<file path="src/rtl/codec_intf.sv">
// Serial codec link: generates the codec clocks and reset, deserializes ADC data, serializes DAC data.
// Optional `CODEC_SDOUT_SYNC_EN` adds a 2-flop SDout synchronizer and moves the capture point later.
module codec_intf (
   input  logic        clk,
   input  logic        rst_n,
   input  logic [15:0] lft_out,
   input  logic [15:0] rht_out,
   input  logic        SDout,
   output logic [15:0] lft_in,
   output logic [15:0] rht_in,
   output logic        valid,
   output logic        LRCLK,
   output logic        SCLK,
   output logic        MCLK,
   output logic        SDin,
   output logic        RSTn
);

   logic [9:0]  cnt_q, cnt_d;
   logic [15:0] rx_q, rx_d;
   logic [15:0] lft_hold_q, lft_hold_d;
   logic [15:0] tx_q, tx_d;
   logic [15:0] rht_shadow_q, rht_shadow_d;
   logic [15:0] lft_in_d, rht_in_d;
   logic        valid_d, rstn_d;
   logic        frame_end, half_end;
   logic        sd_cap;

`ifdef CODEC_SDOUT_SYNC_EN
   localparam logic [4:0] CapPhase = 5'h19;
   logic sync1_q, sync2_q;

   always_ff @(posedge clk or negedge rst_n) begin
      if (!rst_n) begin
         sync1_q <= 1'b0;
         sync2_q <= 1'b0;
      end else begin
         sync1_q <= SDout;
         sync2_q <= sync1_q;
      end
   end

   assign sd_cap = sync2_q;
`else
   localparam logic [4:0] CapPhase = 5'h17;

   assign sd_cap = SDout;
`endif

   always_comb begin
      cnt_d        = cnt_q + 10'd1;
      frame_end    = (cnt_q == 10'h3FF);
      half_end     = (cnt_q == 10'h1FF);
      rx_d         = rx_q;
      lft_hold_d   = lft_hold_q;
      lft_in_d     = lft_in;
      rht_in_d     = rht_in;
      tx_d         = tx_q;
      rht_shadow_d = rht_shadow_q;
      valid_d      = 1'b0;
      rstn_d       = RSTn | frame_end;

      if (cnt_q[4:0] == CapPhase) begin
         rx_d = {rx_q[14:0], sd_cap};
      end
      if (half_end) begin
         lft_hold_d = rx_q;
      end
      if (frame_end) begin
         lft_in_d = lft_hold_q;
         rht_in_d = rx_q;
         // No strobe in the first frame: the codec was still held in reset.
         valid_d  = RSTn;
      end

      // Word loads coincide with an SCLK falling edge and win over the shift.
      if (frame_end) begin
         tx_d         = lft_out;
         rht_shadow_d = rht_out;
      end else if (half_end) begin
         tx_d = rht_shadow_q;
      end else if (cnt_q[4:0] == 5'h1F) begin
         tx_d = {tx_q[14:0], 1'b0};
      end
   end

   always_ff @(posedge clk or negedge rst_n) begin
      if (!rst_n) begin
         cnt_q        <= '0;
         rx_q         <= '0;
         lft_hold_q   <= '0;
         tx_q         <= '0;
         rht_shadow_q <= '0;
         lft_in       <= '0;
         rht_in       <= '0;
         valid        <= 1'b0;
         RSTn         <= 1'b0;
         SDin         <= 1'b0;
         LRCLK        <= 1'b0;
         SCLK         <= 1'b0;
         MCLK         <= 1'b0;
      end else begin
         cnt_q        <= cnt_d;
         rx_q         <= rx_d;
         lft_hold_q   <= lft_hold_d;
         tx_q         <= tx_d;
         rht_shadow_q <= rht_shadow_d;
         lft_in       <= lft_in_d;
         rht_in       <= rht_in_d;
         valid        <= valid_d;
         RSTn         <= rstn_d;
         SDin         <= tx_q[15];
         // Clocks track the next count so they change on the same edge as cnt.
         LRCLK        <= cnt_d[9];
         SCLK         <= cnt_d[4];
         MCLK         <= cnt_d[1];
      end
   end

endmodule

</file>
<file path="config.mk">
export PLATFORM = ihp-sg13g2
export DESIGN_NAME = codec_intf
export DESIGN_NICKNAME = d
export VERILOG_FILES = /design/src/rtl/codec_intf.sv
export SDC_FILE = /design/constraint.sdc
export NUM_CORES = 1
export LEC_CHECK = 0
export BUFFER_PORTS_ARGS = -buffer_cell sg13g2_buf_4
export CORE_MARGIN = 18
export CORE_UTILIZATION = 45
export CTS_CLUSTER_DIAMETER = 150
export DETAILED_ROUTE_END_ITERATION = 7
export GPL_TIMING_DRIVEN = 1
export HOLD_SLACK_MARGIN = 0.08
export PLACE_DENSITY_LB_ADDON = 0.05
export SYNTH_ARGS = -nofsm -noshare
export SYNTH_HDL_FRONTEND = slang
export SYNTH_SLANG_ARGS = --single-unit
export TNS_END_PERCENT = 20
</file>
<file path="constraint.sdc">
create_clock -name clk -period 1.37 [get_ports clk]
set_input_delay 0.137 -clock clk [delete_from_list [all_inputs] [get_ports clk]]
set_output_delay 0.137 -clock clk [all_outputs]
set_load 0.03 [all_outputs]
</file>
=== Word level (Yosys, flattened, before mapping) ===
Cells that the tools add are included.

* Register bits after elaboration: 112
* Bits in latches: 0
* Bits in writable memories: 0
* Memory bits (read-only): 0
* Input bits: 35
* Output and inout bits: 38
* Memories: 0

* Add/sub/neg operators: 1
* $mul: 0
* Divide/modulo/power cells: 0
* Magnitude comparators: 0
* Eq/ne operators: 4
* Shifts and indexed selects: 0
* Muxes and demuxes: 4
* Bitwise gates (word level): 1
* Reduce and logical (&&, ||, !) cells: 1

{| class="wikitable"
|+ Operators by type and width
! cell !! number
|-
| $mux W16 || 3
|-
| $add A10 B1 Y10 const B || 1
|-
| $eq A10 B10 Y1 const B || 1
|-
| $eq A10 B9 Y1 const B || 1
|-
| $eq A5 B5 Y1 const B || 2
|-
| $reduce_bool A3 Y1 || 1
|-
| $mux W1 || 1
|-
| $or A1 B1 Y1 || 1
|}

=== Logic depth before layout (Yosys ltp) ===
Gate-level depths: netlist of run 1.

* Depth after elaboration: 4
* Depth in mapped cells: 7
* Gate-level depth less buffers: 3

=== Least setup slack after synthesis of run 1 ===
No wires, ideal clock.

* Path type: register -> register
* From: reg cnt_q[1]
* To: reg lft_hold_q[10]
* Library setup time: 0.122 ns
* Arrival time: 1.085 ns
* Path slack: 0.163 ns
* Stages on the path, launching flop included: 7
* Buffers on the path: 3
* Period minus slack after synthesis: 1.207 ns
* Cell sequence: dfrbpq_1 and4_1 buf_2 and4_1 buf_4 buf_8 mux2_1

* Cells in the longest elaborated chain, start to end: 1

{| class="wikitable"
|+ Ends and longest elaborated chain
! element !! line !! RTL
|-
| start, declared || 19 || <nowiki>logic [9:0] cnt_q, cnt_d;</nowiki>
|-
| start signal, assigned || 103 || <nowiki>cnt_q <= cnt_d;</nowiki>
|-
| $eq A10 B9 Y1 || 53 || <nowiki>half_end = (cnt_q == 10'h1FF);</nowiki>
|-
| end signal, assigned || 105 || <nowiki>lft_hold_q <= lft_hold_d;</nowiki>
|-
| end, declared || 21 || <nowiki>logic [15:0] lft_hold_q, lft_hold_d;</nowiki>
|}

No other way between the ends.
A chain may end at the register's enable or synchronous reset.

=== Worst setup path in the final report of run 1 ===
* From: reg cnt_q[1]
* To: reg rht_shadow_q[11]

* Cells in the longest elaborated chain, start to end: 1

{| class="wikitable"
|+ Ends and longest elaborated chain
! element !! line !! RTL
|-
| $eq A10 B10 Y1 || 52 || <nowiki>frame_end = (cnt_q == 10'h3FF);</nowiki>
|-
| end signal, assigned || 107 || <nowiki>rht_shadow_q <= rht_shadow_d;</nowiki>
|-
| end, declared || 23 || <nowiki>logic [15:0] rht_shadow_q, rht_shadow_d;</nowiki>
|}

No other way between the ends.

==> results of run 1 <==
[through the flow]
step / std cells / utilization (%)
floorplan: 284 / -
global placement: 382 / 52.52
detailed placement: 382 / 52.52
CTS: 420 / 56.45
global route: 421 / 56.49
finish: 421 / 56.49
[power by group through the flow]
stage / Clock, W / Sequential, W / Combinational (W)
6_report: 0.00161 / 0.00430 / 0.000166
5_1_grt: 0.00176 / 0.00429 / 0.000180
4_1_cts: 0.00165 / 0.00429 / 0.000169
3_5_place_dp: 0 / 0.00434 / 0.000136
3_3_place_gp: 0 / 0.00434 / 0.000135
2_1_floorplan: 0 / 0.00434 / 0.0000243
[state kept, by name, indices dropped and copies added (netlist names)]
register / count
tx_q: 16
valid: 1
lft_hold_q: 16
RSTn: 1
rht_in: 16
lft_in: 16
rht_shadow_q: 16
cnt_q: 9
SDin: 1
LRCLK: 1
rx_q: 16
[kinds of logic after synthesis]
logic type	count (synthesis)	share of synthesized area, %
mux	126	27.74
flops	109	64.80
simple gates	20	2.400
buf+inv	19	3.369
xor+xnor	9	1.585
compound gates	1	0.1101
[worst paths after layout]
| check | start | to | slack (ns) |
|---|---|---|---|
| max reg2reg | cnt_q[1] | rht_shadow_q[11] | 0.11 |
| max | cnt_q[1] | rht_shadow_q[11] | 0.11 |
| max in group asynchronous | rst_n | lft_hold_q[1] | 0.50 |
| min in group asynchronous | rst_n | lft_in[8] | 0.39 |
| min reg2reg | tx_q[15] | SDin | 0.21 |
| min | lft_out[0] | tx_q[0] | 0.12 |
[critical path, delay by kind of cell (launching register included)]
family,cells,cell delay (ns)
buf+inv,2,0.32
flops,1,0.24
mux,1,0.18
simple gates,2,0.42
[final cells by class]
cell class / instances / area (um^2)
fillers: 878 / 7764
flip-flops and latches: 109 / 5340
multi-input cells: 156 / 2624
repair buffers: 133 / 1693
clock buffers: 17 / 391.9
clock inverters: 3 / 16.33
inverters: 3 / 16.33
[per-layer routing]
layer / track usage (%) / routed length [um]
Metal4: 0 / 36
Metal2: 13.80 / 6513
Metal5: 0 / 0
Metal3: 9.980 / 5647
[cells in the final DEF (no fill, tap or decap), drive strengths merged]
cell,instances
buf,132
mux2,126
inv,6
nor3,1
xor2,1
nand3,3
nor2,2
or2,1
a21oi,1
xnor2,8
dfrbpq,109
nand2,4
and4,3
dlygate4sd3,18
nand2b,2
nand4,4
[what timing repair did]
action / CTS / global route
endpoints found under the setup margin: 0 / 30
endpoints found under the hold margin: 19 / 0
setup buffers: 0 / 1
hold buffers: 18 / 0
==> results.ini, run 1 <==
[timing]
tns_ns=0
post-route-period-util_pct=92.03
relSlewSlack_pct=89.90
whs_ns=0.1180
period_needed_ns=1.261
clock-skew-final_ns=0.004187
fmax_mhz=793.1
finalHoldViolations=0
drv_fanout=1
rsz0062_at_grt=false
finalMaxSlewViolations=0
setup_viol=0
tightest_slew_ns=0.2534
worst_slack_ns=0.1092

[power_and_ir_drop]
power_w=0.006067
sw_frac_of_total_pct=12.98
internal_power_w=0.005278
power.switching_w=0.0007875
ir_drop_mv=14.16
clkPwrFrac_pct=26.5
power_density_mw_per_mm2=601.8
p_seq_share_pct=70.8
leakage_nw=569.1
p_comb_share_pct=2.7

[clock_tree]
htreeDepth=4
tritoncts=built
max-clock-path-buffers=2
cts.sinks=109
cts_resized=0
cts-root-buf=buf_4
clkTransAtPathRegs_ns=0.04
numCtsBuffers=17
clk-insertion-delay-late_ns=0.34

[worst_setup_path]
rr_worst_depth=5
cpPeakStageDelay_ns=0.26
cp.required_ns=1.59
cp_cell_sequence=and4_1, nand4_1, buf_1, buf_1, mux2_1
crit_fanout=8
slowest_stage=and4_1
crit_type=flip-flop to flip-flop
crit_top_cell=buf_1
critPathCaptureType=flip-flop
cp-start-kind=flip-flop
critPathArrivalTime_ns=1.48

[floorplan]
fp-row-count=35
ios=73
tapCellCount=0
dieHeight_um=171.3
initial_core_util_pct=46.18
die_w_um=171.3
dieArea_mm2=0.02935
core_area_mm2=0.01784

[final_layout]
fin_nets=455
final_area_mm2=0.01008
area_growth_pct=22.32
drive_gt1_share_pct=23.52
diodes=0

[status]
status=complete, but fails checks
violations=fanout limit

[placement]
dpl_cell_area_mm2=0.009371
dpl_worst_slack_ns=0.03346
place_congestion=0.4726
dp_hpwl_um=9307
io_buffer_count=72

[yosys]
ys_seq_area_share_pct=64.80
ys.flop_type=dfrbpq_1
synth_most_common_cell=mux2_1
yosys-top-cells-count=126 x mux2_1, 109 x dfrbpq_1, 8 x xnor2_1, 6 x buf_4, 5 x buf_2
syn_inst=284
yosys_warnings=1
syn_nets=319
yosys.cell_types.count=20
synth_area_leaders=dfrbpq_1 65%, mux2_1 28%, xnor2_1 1.4%, buf_16 1.1%, buf_4 1.1%
synthesis.area_mm2=0.008241
syn_avg_cell_area_um2=29.02
synth_top_area_cell=dfrbpq_1
synth_top_area_share_pct=64.80
ys_seq_elements=109

[global_route]
grt_pass1_vias=2882
track_usage_pct=5.848
antenna_found_initial=0
grt_pass1_wl_um=19160
grt_overflow=0
grt_max_degree=17

[route]
drc=0
totalWireLength_um=12200
vias=2473
ant_nets=0
vias_per_cell=5.874
wire_per_inst_um=28.97
drt-pass1-iter-count=4
dr.first_iter.drc_count=73

[hold_path]
min_path_cells=4
hold_path.class=input pin to flip-flop

[flow_run]
drv_cap=0

No activity file was read; power rests on OpenSTA's default activity.
==> inputs of run 2 (changes only) <==
--- a/config.mk
+++ b/config.mk
@@ -8,11 +8,13 @@
 export BUFFER_PORTS_ARGS = -buffer_cell sg13g2_buf_4
 export CORE_MARGIN = 18
 export CORE_UTILIZATION = 45
+export CTS_BUF_LIST = sg13g2_buf_4 sg13g2_buf_8
 export CTS_CLUSTER_DIAMETER = 150
 export DETAILED_ROUTE_END_ITERATION = 7
 export GPL_TIMING_DRIVEN = 1
 export HOLD_SLACK_MARGIN = 0.08
 export PLACE_DENSITY_LB_ADDON = 0.05
+export RECOVER_POWER = 25
 export SYNTH_ARGS = -nofsm -noshare
 export SYNTH_HDL_FRONTEND = slang
 export SYNTH_SLANG_ARGS = --single-unit
==> run 2 against run 1 <==
  * The run still ends with fanout limit unresolved
  * Core utilization is 0.091 points lower
  * Global-route usage stayed put
  * Sequential share of layout area is 0.086 points higher
  * Cell count stayed put
  * Non-clock buffer count stayed put
  * First-iteration DRC count is 8.2% lower
  * Hold slack hardly changed
  * Register-to-register slack hardly changed
  * Clock skew hardly changed
  * Maximum frequency stayed put
  * Setup slack stayed put
  * Critical endpoint unchanged
==> results.ini, run 2 (same netlist as run 1, synthesis figures left out) <==
[placement]
dpl_worst_slack_ns=0.03346  ; unchanged
dp_hpwl_um=9307  ; unchanged
place_congestion=0.4726  ; unchanged
io_buffer_count=72  ; unchanged
place_inst=382  ; unchanged

[final_layout]
fill_cells=881  ; +0.34%
fin_util_pct=56.40  ; -0.091 points
final_common_cell=mux2_1
stdcell_count=421  ; unchanged
diodes=0  ; unchanged
area_growth_pct=22.13
fin_nets=455  ; unchanged
final_cell_mix=126 x mux2_1, 109 x dfrbpq_1, 73 x buf_4, 37 x buf_1, 18 x dlygate4sd3_1
drive_gt1_share_pct=22.80  ; -0.71 points

[route]
totalWireLength_um=12200  ; about the same
vias=2477  ; +0.16%
drt-pass1-iter-count=4  ; unchanged
drc=0  ; unchanged
wire_per_inst_um=28.97  ; about the same
ant_nets=0  ; unchanged
dr.first_iter.drc_count=67  ; -8.2%
vias_per_cell=5.884  ; +0.16%

[status]
violations=fanout limit
status=complete, but fails checks

[floorplan]
dieHeight_um=171.3  ; unchanged
initial_core_util_pct=46.18  ; unchanged
die_w_um=171.3  ; unchanged
dieArea_mm2=0.02935  ; unchanged
ios=73  ; unchanged
core_area_mm2=0.01784  ; unchanged
tapCellCount=0  ; unchanged
fp-row-count=35  ; unchanged

[global_route]
grt_pass1_wl_um=19160  ; unchanged
grt_pass1_vias=2882  ; unchanged
grt_use_metal2_pct=13.80  ; unchanged
grtUsagemetal4_pct=0  ; unchanged
track_usage_pct=5.848  ; unchanged
antenna_found_initial=0  ; unchanged
use_metal3_pct=9.980  ; unchanged
grt_max_degree=17  ; unchanged
grt_overflow=0  ; unchanged
busiest_layer=Metal2

[clock_tree]
cts-root-buf=buf_4
numCtsBuffers=17  ; unchanged
clk-insertion-delay-late_ns=0.34  ; about the same
cts.sinks=109  ; unchanged
cts_resized=0  ; unchanged
htreeDepth=4  ; unchanged
max-clock-path-buffers=2  ; unchanged
tritoncts=built
clkTransAtPathRegs_ns=0.04  ; about the same

[worst_setup_path]
critPathCaptureType=flip-flop
crit_fanout=8  ; unchanged
critPathArrivalTime_ns=1.48  ; about the same
crit_type=flip-flop to flip-flop
cp-start-kind=flip-flop
cp.required_ns=1.59  ; about the same

[timing]
relSlewSlack_pct=89.90  ; about the same
tns_ns=0  ; unchanged
finalHoldViolations=0  ; unchanged
clock-skew-final_ns=0.004187  ; -0.00000006000 ns
finalMaxSlewViolations=0  ; unchanged
setup_viol=0  ; unchanged
worst_slack_ns=0.1092  ; unchanged
period_needed_ns=1.261  ; unchanged
rsz0062_at_grt=false
drv_fanout=1  ; unchanged
tightest_slew_ns=0.2532  ; -0.0001850 ns
fmax_mhz=793.1  ; unchanged
post-route-period-util_pct=92.03  ; unchanged

[power_and_ir_drop]
ir_drop_mv=14.16  ; unchanged
leakage_nw=569.4  ; about the same
power_density_mw_per_mm2=602.6  ; +0.13%

[hold_path]
hold_path.class=input pin to flip-flop

[flow_run]
drv_cap=0  ; unchanged

## run 2: changes by cell type in the layout (fill, tap and decap cells not counted)
cell	delta
buf_4	-2
buf_2	-1
buf_1	+3
## run 2: layout make-up
class                      instances  area [um^2]  share of cell area [%]
timing repair buffer             133         1677                   16.66
clock inverter                     3        16.33                  0.1622
inverter                           3        16.33                  0.1622
sequential                       109         5340                   53.06
multi-input combinational        156         2624                   26.07
clock buffer                      17        391.9                   3.894
## run 2: path summary, 6_finish.rpt
check,from,to,slack (ns),cells past startpoint
worst max-delay path,cnt_q[1],rht_shadow_q[11],0.11,5
worst min-delay path,lft_out[0],tx_q[0],0.12,4
worst max register to register,cnt_q[1],rht_shadow_q[11],0.11,5
worst min register to register,tx_q[15],SDin,0.21,0
max in group asynchronous,rst_n,rht_shadow_q[13],0.37,4
min in group asynchronous,rst_n,lft_in[8],0.50,2
## run 2: routing by layer
metal / wire (um) / vias to the layer above
Metal3: 5630 / 10
Metal5: 0 / -
Metal4: 36 / 0
Metal2: 6528 / 1100
Metal1: - / 1367
## run 2: what timing repair did
| action | 4_1_cts | 5_1_grt |
|---|---|---|
| hold buffers | 18 | 0 |
| hold endpoints to repair | 19 | 0 |
| setup buffers | 0 | 1 |
| setup endpoints to repair | 0 | 30 |
## run 2: critical path, cell delays in order, from the launching register on
cell      delay (ns)
dfrbpq_1        0.24
and4_1          0.26
nand4_1         0.16
buf_1           0.12
buf_1           0.20
mux2_1          0.18
## run 2: per-stage QoR
stage / power, W / cell area, um^2 / hold WS [ns]
after floorplan: 0.004367 / 8241 / 0.1931
after global placement: 0.004477 / 9371 / 0.1982
after detailed placement: 0.004478 / 9371 / 0.1965
after CTS: 0.006117 / 10070 / 0.1060
after global routing: 0.006229 / 10060 / 0.1097
final: 0.006065 / 10060 / 0.1180
## run 2: power by group
part           internal (W)  switching, W
Combinational      0.000101     0.0000623
Sequential          0.00429    0.00000750
Clock              0.000888      0.000718
